[src/rtl/tx_frame_sequencer.sv]
// Frame sequencer: fetches one byte per frame from memory, handshakes CTS/RTS,
// launches the serializer and counts completed frames for a GO-started job.
module tx_frame_sequencer #(
    parameter int unsigned ADDR_W      = 8,
    parameter int unsigned GAP_CYCLES  = 16,
    parameter int unsigned CTS_TIMEOUT = 50000
) (
    input  logic              Clock,
    input  logic              Reset,
    input  logic              GO,
    input  logic [7:0]        MODE,
    input  logic [ADDR_W-1:0] BASE_ADDR,
    input  logic [15:0]       PKT_COUNT,
    output logic              MEM_RD,
    output logic [ADDR_W-1:0] MEM_ADDR,
    input  logic [7:0]        MEM_DATA,
    input  logic              CTS,
    output logic              TX_START,
    output logic [7:0]        TX_DATA,
    output logic [7:0]        TX_MODE,
    input  logic              TX_DONE,
    output logic              RTS,
    output logic              BUSY,
    output logic              DONE,
    output logic [15:0]       SENT,
    output logic              TIMEOUT_ERR
);

    localparam int unsigned CW = $clog2(CTS_TIMEOUT + 1);
    localparam int unsigned GW = (GAP_CYCLES > 0) ? $clog2(GAP_CYCLES + 1) : 1;
    localparam logic [CW-1:0] CTS_LAST = CW'(CTS_TIMEOUT - 1);
    localparam logic [GW-1:0] GAP_LAST = GW'((GAP_CYCLES > 0) ? GAP_CYCLES - 1 : 0);

    typedef enum logic [2:0] {
        S_IDLE,
        S_FETCH,
        S_WAIT_MEM,
        S_WAIT_CTS,
        S_LAUNCH,
        S_WAIT_TX,
        S_GAP,
        S_FINISH
    } state_t;

    state_t            state, state_nxt;
    logic [ADDR_W-1:0] addr_q;
    logic [15:0]       remaining_q;
    logic [CW-1:0]     cts_cnt_q;
    logic [GW-1:0]     gap_cnt_q;
    logic              accept_go;
    logic              frame_done;
    logic              timeout_hit;

    always_ff @(posedge Clock or posedge Reset) begin
        if (Reset) state <= S_IDLE;
        else       state <= state_nxt;
    end

    always_comb begin
        state_nxt   = state;
        accept_go   = 1'b0;
        frame_done  = 1'b0;
        timeout_hit = 1'b0;
        case (state)
            S_IDLE: begin
                if (GO) begin
                    accept_go = 1'b1;
                    state_nxt = (PKT_COUNT == 16'd0) ? S_FINISH : S_FETCH;
                end
            end
            S_FETCH:    state_nxt = S_WAIT_MEM;
            S_WAIT_MEM: state_nxt = S_WAIT_CTS;
            S_WAIT_CTS: begin
                if (CTS) begin
                    state_nxt = S_LAUNCH;
                end else if (cts_cnt_q == CTS_LAST) begin
                    timeout_hit = 1'b1;
                    state_nxt   = S_FINISH;
                end
            end
            S_LAUNCH: state_nxt = S_WAIT_TX;
            S_WAIT_TX: begin
                if (TX_DONE) begin
                    frame_done = 1'b1;
                    if (remaining_q == 16'd1)  state_nxt = S_FINISH;
                    else if (GAP_CYCLES == 0)  state_nxt = S_FETCH;
                    else                       state_nxt = S_GAP;
                end
            end
            S_GAP:    if (gap_cnt_q == GAP_LAST) state_nxt = S_FETCH;
            S_FINISH: state_nxt = S_IDLE;
            default:  state_nxt = S_IDLE;
        endcase
    end

    // Outputs are decoded from the next state so they line up with the state they describe.
    always_ff @(posedge Clock or posedge Reset) begin
        if (Reset) begin
            MEM_RD      <= 1'b0;
            MEM_ADDR    <= '0;
            TX_START    <= 1'b0;
            TX_DATA     <= '0;
            TX_MODE     <= '0;
            RTS         <= 1'b0;
            BUSY        <= 1'b0;
            DONE        <= 1'b0;
            SENT        <= '0;
            TIMEOUT_ERR <= 1'b0;
            addr_q      <= '0;
            remaining_q <= '0;
            cts_cnt_q   <= '0;
            gap_cnt_q   <= '0;
        end else begin
            MEM_RD   <= (state_nxt == S_FETCH);
            TX_START <= (state_nxt == S_LAUNCH);
            BUSY     <= (state_nxt != S_IDLE);
            DONE     <= (state_nxt == S_FINISH);

            if (state_nxt == S_WAIT_CTS)
                RTS <= 1'b1;
            else if (state_nxt == S_FINISH || state_nxt == S_IDLE)
                RTS <= 1'b0;

            // First fetch of a job uses BASE_ADDR directly; addr_q is only loaded on this edge.
            if (state_nxt == S_FETCH)
                MEM_ADDR <= (state == S_IDLE) ? BASE_ADDR : addr_q;

            cts_cnt_q <= (state == S_WAIT_CTS && !CTS) ? cts_cnt_q + 1'b1 : '0;
            gap_cnt_q <= (state == S_GAP) ? gap_cnt_q + 1'b1 : '0;

            if (accept_go) begin
                TX_MODE     <= MODE;
                addr_q      <= BASE_ADDR;
                remaining_q <= PKT_COUNT;
                SENT        <= '0;
                TIMEOUT_ERR <= 1'b0;
            end

            if (state == S_WAIT_MEM) begin
                TX_DATA <= MEM_DATA;
                addr_q  <= addr_q + 1'b1;
            end

            if (frame_done) begin
                if (SENT != 16'hFFFF) SENT <= SENT + 16'd1;
                remaining_q <= remaining_q - 16'd1;
            end

            if (timeout_hit) TIMEOUT_ERR <= 1'b1;
        end
    end

endmodule

[config.mk]
export PLATFORM = ihp-sg13g2
export DESIGN_NAME = tx_frame_sequencer
export DESIGN_NICKNAME = d
export VERILOG_FILES = /design/src/rtl/tx_frame_sequencer.sv
export SDC_FILE = /design/constraint.sdc
export NUM_CORES = 1
export LEC_CHECK = 0
export BUFFER_PORTS_ARGS = -buffer_cell sg13g2_buf_4
export CAP_MARGIN = 15
export CORE_ASPECT_RATIO = 1.5
export CORE_MARGIN = 22
export CORE_UTILIZATION = 47
export CTS_BUF_LIST = sg13g2_buf_4 sg13g2_buf_8
export DETAILED_ROUTE_END_ITERATION = 8
export GPL_TIMING_DRIVEN = 0
export PLACE_DENSITY = 0.7
export SLEW_MARGIN = 5
export SYNTH_ARGS = -nofsm -noshare
export SYNTH_HDL_FRONTEND = slang
export SYNTH_SLANG_ARGS = --single-unit
[constraint.sdc]
create_clock -name Clock -period 6.7 [get_ports Clock]
set_clock_uncertainty 0.2 [all_clocks]
set_input_delay 0.67 -clock Clock [delete_from_list [all_inputs] [get_ports Clock]]
set_output_delay 0.67 -clock Clock [all_outputs]
set_load 0.02 [all_outputs]
[ihp-sg13g2_excerpts/config.mk]
# Excerpt of ihp-sg13g2/config.mk
# A value set with ?= is a default, which the design's own settings replace.
export DONT_USE_CELLS += \
sg13g2_lgcp_1 \
sg13g2_sighold \
sg13g2_slgcp_1 \
sg13g2_dfrbp_2
export IO_PLACER_V ?= Metal2
export IO_PLACER_H ?= Metal3
export MIN_ROUTING_LAYER    ?= Metal2
export MAX_ROUTING_LAYER    ?= Metal5
[ihp-sg13g2_excerpts/tech.lef]
# Excerpt of ihp-sg13g2/lef/sg13g2_tech.lef
LAYER Metal1
  TYPE ROUTING ;
  DIRECTION HORIZONTAL ;
  PITCH 0.42 ;
  WIDTH 0.16 ;
END Metal1
LAYER Metal2
  TYPE ROUTING ;
  DIRECTION VERTICAL ;
  PITCH 0.48 ;
  WIDTH 0.20 ;
END Metal2
LAYER Metal3
  TYPE ROUTING ;
  DIRECTION HORIZONTAL ;
  PITCH 0.42 ;
  WIDTH 0.20 ;
END Metal3
LAYER Metal4
  TYPE ROUTING ;
  DIRECTION VERTICAL ;
  PITCH 0.48 ;
  WIDTH 0.20 ;
END Metal4
LAYER Metal5
  TYPE ROUTING ;
  DIRECTION HORIZONTAL ;
  PITCH 0.42 ;
  WIDTH 0.20 ;
END Metal5
# Excerpt of ihp-sg13g2/lef/sg13g2_stdcell.lef
SITE CoreSite
  CLASS CORE ;
  SIZE 0.48 BY 3.78 ;
END CoreSite
[ihp-sg13g2_excerpts/setRC.tcl]
# Excerpt of ihp-sg13g2/setRC.tcl
# Resistance in kohm and capacitance in pF, per um of wire. Final timing uses extracted values instead.
set_layer_rc -layer Metal2 -resistance 2.53519E-03 -capacitance 1.69121E-04
set_layer_rc -layer Metal3 -resistance 1.54329E-03 -capacitance 1.82832E-04
set_layer_rc -layer Metal4 -resistance 6.31424E-04 -capacitance 1.66454E-04
set_layer_rc -layer Metal5 -resistance 6.84051E-04 -capacitance 8.57431E-05
set_wire_rc -signal -resistance 2.07259E-03 -capacitance 1.73072E-04
set_wire_rc -clock -resistance 2.48603E-03 -capacitance 1.44812E-04
[ihp-sg13g2_excerpts/cells.lib]
/* Excerpt of the cell library that the flow read, with its values unchanged. It holds, for a
   selection of cell families, the type with the most total area after synthesis (run 1). It also
   covers part of the worst setup path after synthesis (run 1). Some of that path's arcs have their
   delay table, with only the index points near the path's slews and loads. Of an arc's conditions,
   only those that set its delay on the path are kept. The other tables are samples, cut to their
   first index points. Other cells, attributes and tables are omitted. */
/* ihp-sg13g2/lib/sg13g2_stdcell_typ_1p20V_25C.lib */
library (sg13g2_stdcell_typ_1p20V_25C) {
  delay_model : table_lookup;
  capacitive_load_unit (1,pf);
  leakage_power_unit : "1pW";
  time_unit : "1ns";
  voltage_unit : "1V";
  input_threshold_pct_fall : 50;
  input_threshold_pct_rise : 50;
  nom_temperature : 25;
  nom_voltage : 1.2;
  output_threshold_pct_fall : 50;
  output_threshold_pct_rise : 50;
  slew_lower_threshold_pct_fall : 20;
  slew_lower_threshold_pct_rise : 20;
  slew_upper_threshold_pct_fall : 80;
  slew_upper_threshold_pct_rise : 80;
  operating_conditions (sg13g2_stdcell_typ_1p20V_25C) {
    process : 1;
    temperature : 25;
    voltage : 1.2;
  }
  lu_table_template (TIMING_DELAY_7x7ds1) {
    variable_1 : input_net_transition;
    variable_2 : total_output_net_capacitance;
  }
  power_lut_template (passive_POWER_7x1ds1) {
    variable_1 : input_transition_time;
  }
  cell (sg13g2_a21oi_1) {
    area : 9.072;
    pin (Y) {
      direction : "output";
      function : "!((A1*A2)+B1)";
      timing () {
        related_pin : "A2";
        timing_sense : negative_unate;
        timing_type : combinational;
        cell_fall (TIMING_DELAY_7x7ds1) {
          index_1 ("0.0186, 0.0966");
          index_2 ("0.001, 0.0234");
          values ( \
            "0.0437264, 0.138243", \
            "0.0725252, 0.175583" \
          );
        }
      }
    }
    pin (A1) {
      direction : "input";
      capacitance : 0.00301392;
    }
    pin (A2) {
      direction : "input";
      capacitance : 0.00304949;
    }
    pin (B1) {
      direction : "input";
      capacitance : 0.00287829;
    }
  }
  cell (sg13g2_buf_2) {
    area : 9.072;
    pin (X) {
      direction : "output";
      function : "A";
      timing () {
        related_pin : "A";
        timing_sense : positive_unate;
        timing_type : combinational;
        cell_fall (TIMING_DELAY_7x7ds1) {
          index_1 ("0.0186, 0.0966");
          index_2 ("0.001, 0.0468");
          values ( \
            "0.0610477, 0.122568", \
            "0.0973287, 0.160149" \
          );
        }
      }
    }
    pin (A) {
      direction : "input";
      capacitance : 0.00261926;
    }
  }
  cell (sg13g2_dfrbpq_1) {
    area : 48.9888;
    cell_leakage_power : 510.516;
    pin (Q) {
      direction : "output";
      function : "IQ";
    }
    pin (CLK) {
      direction : "input";
      capacitance : 0.00276968;
      internal_power () {
        rise_power (passive_POWER_7x1ds1) {
          index_1 ("0.0186, 0.0966");
          values ( \
            "0.0110468, 0.0106605" \
          );
        }
      }
    }
    pin (D) {
      direction : "input";
      capacitance : 0.00141962;
    }
    pin (RESET_B) {
      direction : "input";
      capacitance : 0.00508666;
    }
    ff (IQ,IQN) {
      clear : "RESET_B'";
      clocked_on : "CLK";
      next_state : "D";
    }
  }
  cell (sg13g2_mux2_1) {
    area : 18.144;
    cell_leakage_power : 246.339;
    pin (X) {
      direction : "output";
      function : "(!S*A0)+(S*A1)";
      timing () {
        related_pin : "S";
        timing_sense : negative_unate;
        timing_type : combinational;
        when : "(A0 * !A1)";
        cell_fall (TIMING_DELAY_7x7ds1) {
          index_1 ("0.0186, 0.0966");
          index_2 ("0.001, 0.0234");
          values ( \
            "0.138607, 0.204684", \
            "0.171992, 0.237997" \
          );
        }
      }
    }
    pin (A0) {
      direction : "input";
      capacitance : 0.00278055;
    }
    pin (A1) {
      direction : "input";
      capacitance : 0.00288461;
    }
    pin (S) {
      direction : "input";
      capacitance : 0.00505031;
    }
  }
  cell (sg13g2_nand2_1) {
    area : 7.2576;
    cell_leakage_power : 81.2456;
    pin (Y) {
      direction : "output";
      function : "!(A*B)";
    }
    pin (A) {
      direction : "input";
      capacitance : 0.00288593;
    }
    pin (B) {
      direction : "input";
      capacitance : 0.00297812;
    }
  }
  cell (sg13g2_nand2b_1) {
    area : 9.072;
    pin (Y) {
      direction : "output";
      function : "!(!A_N*B)";
      timing () {
        related_pin : "A_N";
        timing_sense : positive_unate;
        timing_type : combinational;
        cell_fall (TIMING_DELAY_7x7ds1) {
          index_1 ("0.0186, 0.0966");
          index_2 ("0.001, 0.0234, 0.039");
          values ( \
            "0.0626503, 0.158686, 0.222765", \
            "0.0948581, 0.191487, 0.25572" \
          );
        }
      }
    }
    pin (A_N) {
      direction : "input";
      capacitance : 0.00224218;
    }
    pin (B) {
      direction : "input";
      capacitance : 0.00302537;
    }
  }
  cell (sg13g2_nor2_1) {
    area : 7.2576;
    cell_leakage_power : 82.9235;
    pin (Y) {
      direction : "output";
      function : "!(A+B)";
    }
    pin (A) {
      direction : "input";
      capacitance : 0.00304068;
    }
    pin (B) {
      direction : "input";
      capacitance : 0.00291906;
    }
  }
  cell (sg13g2_nor2b_1) {
    area : 9.072;
    pin (Y) {
      direction : "output";
      function : "!(A+!B_N)";
      timing () {
        related_pin : "B_N";
        timing_sense : positive_unate;
        timing_type : combinational;
        cell_fall (TIMING_DELAY_7x7ds1) {
          index_1 ("0.0186, 0.0966");
          index_2 ("0.001, 0.0234");
          values ( \
            "0.0589287, 0.112919", \
            "0.0923238, 0.147495" \
          );
        }
      }
    }
    pin (A) {
      direction : "input";
      capacitance : 0.00292348;
    }
    pin (B_N) {
      direction : "input";
      capacitance : 0.00226593;
    }
  }
  cell (sg13g2_o21ai_1) {
    area : 9.072;
    cell_leakage_power : 126.64;
    pin (Y) {
      direction : "output";
      function : "!((A1+A2)*B1)";
    }
    pin (A1) {
      direction : "input";
      capacitance : 0.00337155;
    }
    pin (A2) {
      direction : "input";
      capacitance : 0.0033406;
    }
    pin (B1) {
      direction : "input";
      capacitance : 0.00320963;
    }
  }
}
# Word-level counts from Yosys, hierarchy flattened
# Index checks and enable logic that the tools add are counted.
# classes
muxes	29
n_addsub	5
eq_ne	15
reduce_logical	11
# ops
operator	n
$mux W16	6
$add A16 B1 Y16 const B	2
$mux W8	3
$pmux W3 S8	1
$eq A3 B3 Y1 const B	6
$mux W3	6
$eq A16 B1 Y1 const B	1
$eq A16 B16 Y1 const B	1
$logic_not A16 Y1	1
$ne A16 B16 Y1 const B	1
$sub A16 B1 Y16 const B	1
$mux W1	12
$eq A3 B2 Y1 const B	3
$add A8 B1 Y8 const B	1
$reduce_bool A2 Y1	4
$eq A3 B1 Y1 const B	2
$logic_not A3 Y1	2
$add A5 B1 Y5 const B	1
$eq A5 B4 Y1 const B	1
$mux W5	1
$reduce_bool A3 Y1	1
$logic_and A1 B1 Y1	1
$logic_not A1 Y1	1
$logic_or A1 B1 Y1	1
# totals
ff_bits	94
word_cells	75
input_bits	45

# Depth between registers and ports, before layout
# Gate-level depths: netlist (run 1).
# depth
word_depth	8
mapped_depth	10

# Least setup slack after synthesis (run 1)
# No wires, ideal clock.
# synth_path
kind	input to register
startpoint	input CTS
endpoint	register MEM_ADDR[0]
setup_ns	0.122
cell_stages	8
path_slack_ns	4.844
t_required_ns	6.378
arrival_time_ns	1.534
cell_sequence	a21oi_1 -> nand2b_1 -> nor2b_1 -> or3_1 -> buf_2 -> nor3_1 -> buf_4 -> mux2_1
# synth_via
elab_chain_len	3
# synth_rtl
item	line_no	text
start: declaration	17	input logic CTS,
$mux W3	74	if (CTS) begin
$pmux W3 S8	64	case (state)
via state_nxt[1]	45	state_t state, state_nxt;
$eq A3 B1 Y1	125	if (state_nxt == S_FETCH)
end signal: assignment	126	MEM_ADDR <= (state == S_IDLE) ? BASE_ADDR : addr_q;
end: declaration	15	output logic [ADDR_W-1:0] MEM_ADDR,
# The timed path passes the listed nets, and every way through them passes these cells.
# A chain may end at the register's enable or synchronous reset.

# Worst setup path after layout (run 1)
# layout_path
startpoint	input PKT_COUNT[14]
endpoint	register MEM_ADDR[6]
# layout_via
elab_chain_len	5
# layout_rtl
item	line_no	text
start: declaration	13	input logic [15:0] PKT_COUNT,
$logic_not A16 Y1	68	state_nxt = (PKT_COUNT == 16'd0) ? S_FINISH : S_FETCH;
$mux W3	68	
$mux W3	66	if (GO) begin
$pmux W3 S8	64	
via state_nxt[1]	45	
$eq A3 B1 Y1	125	
# The timed path passes the listed nets, and every way through them passes these cells.

# Use of the excerpt's cells after synthesis (run 1)
# synth_cells_by_type
cell_type	n	total_area_um2
dfrbpq_1	94	4604.9
mux2_1	29	526.2
nor2_1	48	348.4
o21ai_1	32	290.3
nand2_1	34	246.8
a21oi_1	24	217.7
nor2b_1	9	81.6
buf_2	8	72.6
nand2b_1	7	63.5
types not in the excerpt (25)	182	1984.8
total	467	8436.8

# Cell delays on the worst setup path before layout (run 1)
# No wires, ideal clock.
# synth_path_start
kind	input to register
input_arrival_ns	0.6700
# synth_arcs
cell_type	pins	edge_in_out	in_slew_ns	load_cap_pF	arc_delay_ns
a21oi_1	A2 to Y	rise to fall	0.0000	0.0022	0.0419
nand2b_1	A_N to Y	fall to fall	0.0358	0.0054	0.0884
nor2b_1	B_N to Y	fall to fall	0.0465	0.0112	0.0956
or3_1	A to X	fall to fall	0.0499	0.0026	0.1491
buf_2	A to X	fall to fall	0.0332	0.0101	0.0801
nor3_1	A to Y	fall to rise	0.0294	0.0039	0.1057
buf_4	A to X	rise to rise	0.0934	0.0422	0.1450
mux2_1	S to X	rise to fall	0.0603	0.0014	0.1577
# synth_capture
arrival_time_ns	1.5335
t_required_ns	6.3779
path_slack_ns	4.8444

==> results of run 1 <==
[per-stage QoR]
step                hold WS (ns)  std cells  worst slack, ns
floorplan                 0.0657        467             4.00
global placement          0.0756        556             3.32
detailed placement        0.0833        586             4.32
CTS                       0.0917        605             4.56
global route               0.117        605             4.51
finish                    0.0910        605             4.55
[synthesized netlist by cell type]
master,count
inv_1,22
nor3_1,15
o21ai_1,32
nor3_2,2
and2_2,1
buf_2,8
nor4_1,10
xnor2_1,10
xor2_1,10
and4_1,4
a21oi_1,24
buf_8,4
or3_1,4
nor2b_1,9
a22oi_1,5
and3_1,6
nand2_2,2
nand2b_1,7
a221oi_1,13
buf_1,16
nor2_1,48
buf_4,2
nand2_1,34
or2_1,6
nand4_1,11
dfrbpq_1,94
a21o_1,1
nor4_2,3
and2_1,9
nor2b_2,1
or4_1,1
nand3_1,19
mux2_1,29
nand3b_1,5
[power by group through the flow]
stage | sequential [mW] | clock [mW] | combinational (mW)
6_report | 1.06 | 0.321 | 0.567
5_1_grt | 1.08 | 0.348 | 0.617
4_1_cts | 1.06 | 0.329 | 0.574
3_5_place_dp | 1.07 | 0 | 0.571
3_3_place_gp | 1.07 | 0 | 0.542
2_1_floorplan | 1.10 | 0 | 0.310
[worst reg2reg max path: stages, from the launching register on]
cell	delay, ns
dfrbpq_1	0.19
buf_8	0.07
buf_1	0.15
nor3_1	0.08
buf_2	0.13
nand2_2	0.09
nor3_2	0.08
or3_1	0.15
buf_2	0.09
nor3_1	0.16
buf_4	0.15
buf_1	0.21
mux2_1	0.21
[registers in the layout (all words and copies together) (netlist names)]
name and flops:
gap_cnt_q 5, TX_MODE 8, addr_q 8, TX_START 1, DONE 1, state 3, TX_DATA 8, remaining_q 16
MEM_ADDR 8, RTS 1, TIMEOUT_ERR 1, cts_cnt_q 16, MEM_RD 1, BUSY 1, SENT 16
[cells in the final DEF, fill, tap and decap left out, types with 5 or more instances in the layout]
cell	n
a221oi_1	13
a21oi_1	24
nor2b_1	9
a22oi_1	5
xnor2_1	10
mux2_1	29
or2_1	6
xor2_1	10
buf_4	91
buf_1	46
nor4_1	10
nor3_1	15
nand3b_1	5
buf_2	8
and3_1	6
dfrbpq_1	94
and2_1	9
nand2b_1	7
nor2_1	48
buf_8	21
nand3_1	19
inv_1	24
nand2_1	34
nand4_1	11
o21ai_1	32
[layout make-up]
cell class	instances	share of cell area [%]
buffer	30	3.01
timing repair buffer	119	14.6
multi-input combinational	321	32.8
sequential	94	44.5
inverter	22	1.16
clock inverter	2	0.105
clock buffer	17	3.87
[cells by family after synthesis]
logic type | count (synthesis)
AND/OR/NAND/NOR | 197
buffers and inverters | 52
multiplexers | 29
XOR/XNOR | 20
flip-flops | 94
AO/OA/AOI/OAI | 75
[metal layers]
layer,GRT usage (%),routed length (um),up-vias
Metal5,0,22,-
Metal4,0.103,846,2
Metal2,21.7,9780,1788
Metal1,-,-,1983
Metal3,9.97,6800,129
[worst max-delay path by stage]
stage                              to  slack [ns]  cells past startpoint
final                     MEM_ADDR[6]        4.55                     10
after global routing      MEM_ADDR[0]        4.51                     10
after CTS                 MEM_ADDR[6]        4.56                     10
after detailed placement  MEM_ADDR[6]        4.32                     10
after global placement       SENT[13]        3.32                      2
after floorplan                  BUSY        4.00                      1
==> flow_metrics.tcl, run 1 <==
set metrics [dict create \
    finalCritPeriodShare_pct 32.1 \
    cts.path.max_buffers 2 \
    ff_latch_area_um2 4600 \
    fill_cells 945 \
    via_per_inst 6.45 \
    p_leak_nw 521 \
    hold_path_class "reg -> reg" \
    crit_type "in -> reg" \
    dpl_cell_area_um2 9950 \
    reg2regPathDepth 12 \
    nWellTaps 0 \
    yosys_warnings 1 \
    drc 0 \
    internal_power_mw 1.47 \
    ctsResizeCount 0 \
    final_antenna_net_count 0 \
    synth_comb_area_leader "simple AND/OR/NAND/NOR gates" \
    cp_max_fo 8 \
    grt_antenna_before_repair 0 \
    fmaxAchievable_mhz 464 \
    portBuffers 89 \
    clockPowerShare_pct 16.5 \
    io_pins 91 \
    ys_ff_latch 94 \
    crit_chain "buf_4 -> nor4_1 -> nand4_1 -> nor3_2 -> or3_1 -> buf_2 -> nor3_1 -> buf_4 -> buf_1 -> mux2_1" \
    clock_latency_ns 0.23 \
    cts-root-buf "buf_8" \
    synth-simple-area-share_pct 21.6 \
    die_w_um 153 \
    gr-total-overflow 0 \
    postSynthAreaPerCell_um2 18.1 \
    period_minus_slack_ns 2.15 \
    rrSetupSlack_ns 4.64 \
    status "complete, but fails checks" \
    multi_input_area_um2 3400 \
    slew_headroom_pct 84.6 \
    coreArea_um2 17700 \
    diodes 0 \
    slew_violations 0 \
    ys_seq_area_share_pct 54.6 \
    hold-path-endpoint "addr_q[3]" \
    critPathArrivalTime_ns 2.06 \
    netlist_area_um2 8440 \
    grt_first_pass_wirelength_um 26600 \
    start_util_pct 47.6 \
    drive_gt1_share_pct 21.3 \
    wl_um 17400 \
    path_clk_slew_ns 0.03 \
    yosysUniqueCellTypes 34 \
    startpoint_type "input pin" \
    regToRegStartpoint "state[0]" \
    synth_top_area_share_pct 54.6 \
    switching_share_pct 24.7 \
    crit_slowest_cell "nor4_1" \
    design_area_um2 10400 \
    startpoint "PKT_COUNT[14]" \
    violations "fanout limit" \
    cp_common_cell "buf_4" \
    ys_top_cells_by_area "dfrbpq_1 (55%), mux2_1 (6.2%), nor2_1 (4.1%)" \
    synth_xor_area_share_pct 3.44 \
    cts_tree "built" \
    critical-path-top-delay-family "simple AND/OR/NAND/NOR gates" \
    worst-path-buf-inv 4 \
    drtIter0Drc 241 \
    holdBufCountCts 0 \
    numClockSinks 94 \
    firstDrtPassIters 4 \
    final_util_pct 58.5 \
    synth-compound-area-share_pct 9.05 \
    rows 43 \
    cts_buffers 17 \
    combPwrFrac_pct 29.1 \
    setup_violations 0 \
    endpoint_kind "register" \
    post_drt_wl_per_cell_um 28.8 \
    grt_max_degree 17 \
    total_power_mw 1.95 \
    max-vdd-ir-drop_uv 2490 \
    num_vias 3902 \
    critPathRequiredTime_ns 6.61 \
    grt_pass1_vias 3906 \
    cap_violations 0 \
    synth_top_area_cell "dfrbpq_1" \
    tightest_slew_ns 0.386 \
    rsz0062_at_grt "no" \
    hold_viol 0 \
    muxShareOfSynthArea_pct 6.24 \
    grt.total_usage_pct 7.54 \
    dp_hpwl_um 13900 \
    r2r_end "MEM_ADDR[6]" \
    postCtsSetupBuffers 0 \
    nets 650 \
    htree_levels 4 \
    slowest_delay_ns 0.22 \
    syn2layout_area_growth_pct 22.8 \
    netlist_instances 467 \
    dieArea_um2 31900 \
    finalSetupTns_ns 0 \
    holdPathStages 2 \
    die_y_um 208 \
    p_per_area_nw_per_um2 188 \
    power_frac_seq_pct 54.4 \
    min_from "addr_q[3]" \
    drv_fanout 1 \
    p_sw_uw 482 \
    gp_congestion 0.530 \
    synth_nets 512 \
]
Note: power is estimated with default switching activity, not from simulation.
==> run 2: changes to the inputs <==
--- a/config.mk
+++ b/config.mk
@@ -5,6 +5,7 @@
 export SDC_FILE = /design/constraint.sdc
 export NUM_CORES = 1
 export LEC_CHECK = 0
+export ABC_AREA = 1
 export BUFFER_PORTS_ARGS = -buffer_cell sg13g2_buf_4
 export CAP_MARGIN = 15
 export CORE_ASPECT_RATIO = 1.5
==> constraint.sdc (replaced) <==
create_clock -name Clock -period 2 [get_ports Clock]
set_clock_uncertainty 0.2 [all_clocks]
set_input_delay 0.2 -clock Clock [delete_from_list [all_inputs] [get_ports Clock]]
set_output_delay 0.2 -clock Clock [all_outputs]
set_load 0.02 [all_outputs]
==> flow_metrics.tcl, run 2 <==
set metrics [dict create \
    metal2Wirelength_um 9920 \
    rrSetupSlack_ns 0.15 \
    ys_seq_area_share_pct 54.8 \
    setup_violations 0 \
    grt.total_usage_pct 7.96 \
    yosysUniqueCellTypes 29 \
    status "complete, but fails checks" \
    yosys_warnings 1 \
    gp_congestion 0.575 \
    numClockSinks 94 \
    netlist_instances 521 \
    ys_top_cells_by_area "dfrbpq_1 (55%), o21ai_1 (6.0%), nor2_1 (5.2%)" \
    nWellTaps 0 \
    hold_ws_ns 0.0168 \
    synth_top_area_cell "dfrbpq_1" \
    clock_latency_ns 0.23 \
    r2r_end "MEM_ADDR[4]" \
    final_common_cell "dfrbpq_1" \
    reg2regPathDepth 13 \
    min_from "PKT_COUNT[1]" \
    path_clk_slew_ns 0.03 \
    cts.path.max_buffers 2 \
    htree_levels 4 \
    total_power_mw 6.84 \
    portBuffers 90 \
    placed_cells 643 \
    startpoint_type "input pin" \
    holdPathStages 3 \
    hold_viol 0 \
    most-common-layout-cells "dfrbpq_1 (93), buf_4 (90), inv_1 (69)" \
    layout_setup_ws_ns 0.133 \
    drtIter0Drc 168 \
    critPathRequiredTime_ns 1.90 \
    cp_common_cell "buf_2" \
    num_vias 4210 \
    drc 0 \
    gr-total-overflow 0 \
    violations "fanout limit" \
    yosysMostFrequentCell "dfrbpq_1" \
    wl_metal3_um 7380 \
    p_per_area_nw_per_um2 616 \
    drive_gt1_share_pct 20.6 \
    p_leak_nw 491 \
    start_util_pct 47.4 \
    worst-path-buf-inv 6 \
    postSynthAreaPerCell_um2 16.1 \
    netlist_area_um2 8400 \
    cts-root-buf "buf_8" \
    critical-path-top-delay-family "buffers and inverters" \
    layout.cells.non_filler 713 \
    grt_pass1_vias 4279 \
    syn2layout_area_growth_pct 32.2 \
    grt_max_degree 17 \
    nets 758 \
    final_antenna_net_count 0 \
    io_pins 91 \
    endpoint_kind "register" \
    tightest_slew_ns 0.422 \
    slew_violations 0 \
    via_per_inst 5.90 \
    finalCritPeriodShare_pct 93.3 \
    slowest_delay_ns 0.36 \
    die_w_um 153 \
    synth_nets 566 \
    grt_antenna_before_repair 0 \
    dieArea_um2 31800 \
    regToRegStartpoint "state[2]" \
    crit_chain "dlygate4sd3_1 -> buf_4 -> nor2_1 -> inv_1 -> nand2_1 -> nor2_1 -> nand3_1 -> buf_2 -> a21oi_1 -> nand2_2 -> buf_2 -> buf_2 -> o21ai_1" \
    cp_max_fo 8 \
    max-vdd-ir-drop_uv 7820 \
    yosys-top-cells-count "dfrbpq_1 (94), inv_1 (69), nor2_1 (60), o21ai_1 (56), nand2_1 (55)" \
    diodes 0 \
    synth_ff_type "dfrbpq_1" \
    cts_tree "built" \
    die_y_um 208 \
    ys_ff_latch 94 \
    fill_cells 901 \
    fmaxAchievable_mhz 536 \
    period_minus_slack_ns 1.87 \
    cts_buffers 17 \
    hold_path_class "in -> reg" \
    path_depth 13 \
    synth_top_area_share_pct 54.8 \
    largest_registers "SENT (16), cts_cnt_q (16), remaining_q (16)" \
    crit_slowest_cell "dlygate4sd3_1" \
    grt_first_pass_wirelength_um 28600 \
    coreArea_um2 17700 \
    rows 43 \
    critPathArrivalTime_ns 1.76 \
    drv_fanout 1 \
    slew_headroom_pct 83.2 \
    crit_type "in -> reg" \
    cp-endpoint "MEM_ADDR[4]" \
    startpoint "CTS" \
    pre_cts_slack_ns -0.218 \
    firstDrtPassIters 4 \
    dp_hpwl_um 13900 \
    post_drt_wl_per_cell_um 24.9 \
    metal4RoutedLength_um 490 \
    wl_um 17800 \
    cap_violations 0 \
]
## run 2: cell count changes after synthesis, moves of 9 or more
cell and change:
inv_1 +47, o21ai_1 +24, nand2_1 +21, mux2_1 -13, nor2_1 +12, nor3_1 +12, a221oi_1 -11, a22oi_1 +11
and2_1 -9
## run 2: cells by family (layout without fill, tap and decap cells)
| family | Yosys count | after routing | synth area share [%] |
|---|---|---|---|
| DFF | 94 | 94 | 54.8 |
| buffers and inverters | 86 | 278 | 6.05 |
| muxes | 16 | 16 | 3.46 |
| AOI/OAI and AO/OA | 102 | 102 | 11.6 |
| xor gates and xnor gates | 16 | 16 | 2.76 |
| and+or+nand+nor | 207 | 207 | 21.3 |
## run 2: through the flow
| step | TNS, ns | utilization (%) | cell area (um^2) |
|---|---|---|---|
| after floorplan | 0 | - | 8400 |
| after CTS | 0 | 62.1 | 11000 |
| after global placement | 0 | 54.8 | 9710 |
| after global routing | -0.00575 | 62.7 | 11100 |
| final | 0 | 62.7 | 11100 |
| after detailed placement | -2.75 | 56.1 | 9940 |
## run 2: worst min-delay path: cells and delay by family
family	cells	cell delay, ns
buffers and inverters	1	0.06
AO/OA/AOI/OAI	2	0.15
## run 2: where the power goes
| part | switching [mW] | internal, mW |
|---|---|---|
| Sequential | 0.268 | 3.40 |
| Combinational | 1.12 | 0.982 |
| Clock | 0.456 | 0.622 |
## run 2: how the worst min path moves through the flow
stage	endpoint	slack, ns
after global placement	gap_cnt_q[0]	0.06
after detailed placement	gap_cnt_q[0]	0.06
final	remaining_q[1]	0.02
after CTS	remaining_q[1]	0.001
after floorplan	gap_cnt_q[0]	0.05
after global routing	remaining_q[1]	0.01
## run 2: layer usage
layer | vias to the layer above | share of wire [%] | global-route usage (%)
Metal4 | 2 | 2.8 | 0
Metal3 | 86 | 41 | 11.5
Metal2 | 1925 | 56 | 21.7
Metal1 | 2197 | - | -
Metal5 | - | 0.034 | 0
## run 2: area by class of cell
class	count	area [um^2]	area share (%)
Buffer	16	127	1.14
Clock buffer	17	401	3.61
Clock inverter	2	10.9	0.0980
Inverter	70	386	3.48
Multi-Input combinational cell	341	3310	29.8
Sequential cell	94	4610	41.5
Timing Repair Buffer	173	2270	20.4
## run 2: repair_timing
action                                 CTS  global route
setup endpoints to repair               24            26
pin swaps                                2             5
setup buffers                            2            11
hold buffers                            38             0
gates resized for setup                  4             8
endpoints found under the hold margin   44             0
==> run 3: changes to the inputs <==
--- a/config.mk
+++ b/config.mk
@@ -6,12 +6,13 @@
 export NUM_CORES = 1
 export LEC_CHECK = 0
 export ABC_AREA = 1
-export BUFFER_PORTS_ARGS = -buffer_cell sg13g2_buf_4
+export BUFFER_PORTS_ARGS = -buffer_cell sg13g2_buf_2
 export CAP_MARGIN = 15
 export CORE_ASPECT_RATIO = 1.5
 export CORE_MARGIN = 22
 export CORE_UTILIZATION = 47
 export CTS_BUF_LIST = sg13g2_buf_4 sg13g2_buf_8
+export CTS_CLUSTER_SIZE = 7
 export DETAILED_ROUTE_END_ITERATION = 8
 export GPL_TIMING_DRIVEN = 0
 export PLACE_DENSITY = 0.7
==> flow_metrics.tcl, run 3 (synthesis results as in run 2) <==
set metrics [dict create \
    gr-total-overflow 0 \
    reg2regPathDepth 12 \
    syn2layout_area_growth_pct 26.2 \
    start_util_pct 47.4 \
    via_per_inst 5.86 \
    holdPathStages 3 \
    use_metal2_pct 21.7 \
    nWellTaps 0 \
    violations "fanout limit" \
    grt.total_usage_pct 7.87 \
    grt_antenna_before_repair 0 \
    use_metal3_pct 11.2 \
    crit_slowest_cell "dfrbpq_1" \
    io_pins 91 \
    cp_max_fo 8 \
    path_clk_slew_ns 0.03 \
    gp_congestion 0.578 \
    cts-root-buf "buf_8" \
    slew_headroom_pct 90.1 \
    clock_latency_ns 0.23 \
    period_minus_slack_ns 1.88 \
    rows 43 \
    regToRegStartpoint "SENT[0]" \
    num_vias 4169 \
    cts_buffers 17 \
    startpoint_type "register" \
    worst-path-buf-inv 2 \
    htree_levels 4 \
    total_power_mw 6.68 \
    most-common-layout-cells "buf_2 (102), dfrbpq_1 (94), inv_1 (68)" \
    hold_viol 0 \
    globalRoute.busiestLayer "Metal2" \
    placed_cells 643 \
    die_w_um 153 \
    final_common_cell "buf_2" \
    diodes 0 \
    dieArea_um2 31800 \
    drc 0 \
    grt_pass1_vias 4144 \
    slew_violations 0 \
    cp_common_cell "nand2_2" \
    endpoint_kind "register" \
    firstDrtPassIters 5 \
    post_drt_wl_per_cell_um 25.1 \
    hold_path_class "in -> reg" \
    dp_hpwl_um 13900 \
    layout.cells.non_filler 711 \
    numClockSinks 94 \
    coreArea_um2 17700 \
    largest_registers "SENT (16), cts_cnt_q (16), remaining_q (16)" \
    die_y_um 208 \
    max-vdd-ir-drop_uv 6740 \
    drv_fanout 1 \
    p_per_area_nw_per_um2 630 \
    finalCritPeriodShare_pct 94.0 \
    grt_max_degree 17 \
    nets 756 \
    drive_gt1_share_pct 20.7 \
    wl_um 17800 \
    final_antenna_net_count 0 \
    fmaxAchievable_mhz 532 \
    cts.path.max_buffers 2 \
    tightest_slew_ns 0.249 \
    status "complete, but fails checks" \
    portBuffers 90 \
    startpoint "SENT[0]" \
    use_metal4_pct 0 \
    slowest_delay_ns 0.24 \
    critical-path-top-delay-family "simple AND/OR/NAND/NOR gates" \
    p_leak_nw 507 \
    rsz0062_at_grt "no" \
    grt_first_pass_wirelength_um 28000 \
    min_from "PKT_COUNT[11]" \
    crit_chain "nand3_1 -> nor3_2 -> nand2_2 -> nor2b_2 -> nand2_2 -> nor2b_2 -> nand2_2 -> nor4_2 -> buf_2 -> buf_2 -> o21ai_1 -> o21ai_1" \
    cap_violations 0 \
    cts_tree "built" \
    setup_violations 0 \
    critPathRequiredTime_ns 1.90 \
    path_depth 12 \
    crit_type "reg -> reg" \
    critPathArrivalTime_ns 1.78 \
    drtIter0Drc 201 \
]
[run 3: final timing paths]
kind | slack (ns) | end
min in group asynchronous | 0.15 | remaining_q[5]
max in group asynchronous | 0.94 | MEM_ADDR[1]
hold / removal | 0.02 | remaining_q[11]
hold reg to reg | 0.07 | gap_cnt_q[0]
setup reg to reg | 0.12 | SENT[4]
setup / recovery | 0.12 | SENT[4]
[run 3: where the power goes]
| part | switching (mW) | internal [mW] |
|---|---|---|
| Sequential | 0.256 | 3.40 |
| Clock | 0.456 | 0.622 |
| Combinational | 1.12 | 0.830 |
[run 3: worst min-delay path: cells and delay by family]
kind                   cells  cell delay, ns
buffers and inverters      1            0.06
AOI/OAI and AO/OA          2            0.14
[run 3: cell type report]
| cell class | count | area (um^2) |
|---|---|---|
| plain buffers | 16 | 127 |
| fillers | 942 | 7110 |
| clock inverters | 2 | 10.9 |
| inverters | 70 | 388 |
| clock buffers | 17 | 401 |
| repair buffers | 171 | 1760 |
| flip-flops and latches | 94 | 4600 |
| multi-input cells | 341 | 3310 |
[run 3: per-stage QoR]
| stage | worst slack, ns | instance area (um^2) | utilization (%) | setup TNS, ns | hold slack [ns] |
|---|---|---|---|---|---|
| after floorplan | 0.308 | 8400 | - | 0 | 0.0453 |
| after global placement | 0.128 | 9220 | 52.1 | 0 | 0.0567 |
| after detailed placement | -0.200 | 9450 | 53.4 | -2.96 | 0.0688 |
| after CTS | 0.0105 | 10500 | 59.2 | 0 | 0.00148 |
| after global routing | 0.000948 | 10600 | 59.9 | 0 | 0.0235 |
| final | 0.120 | 10600 | 59.9 | 0 | 0.0209 |
[run 3: layer usage]
metal / wire, um / up-vias
Metal3: 7330 / 91
Metal4: 498 / 0
Metal2: 10000 / 1888
Metal1: - / 2190
Metal5: 0 / -
[run 3: what timing repair did]
item / in CTS / in global routing
hold buffers: 37 / 1
endpoints found under the hold margin: 43 / 1
pin swaps: 2 / 5
endpoints found under the setup margin: 26 / 27
setup buffers: 2 / 9
resized for setup: 3 / 10
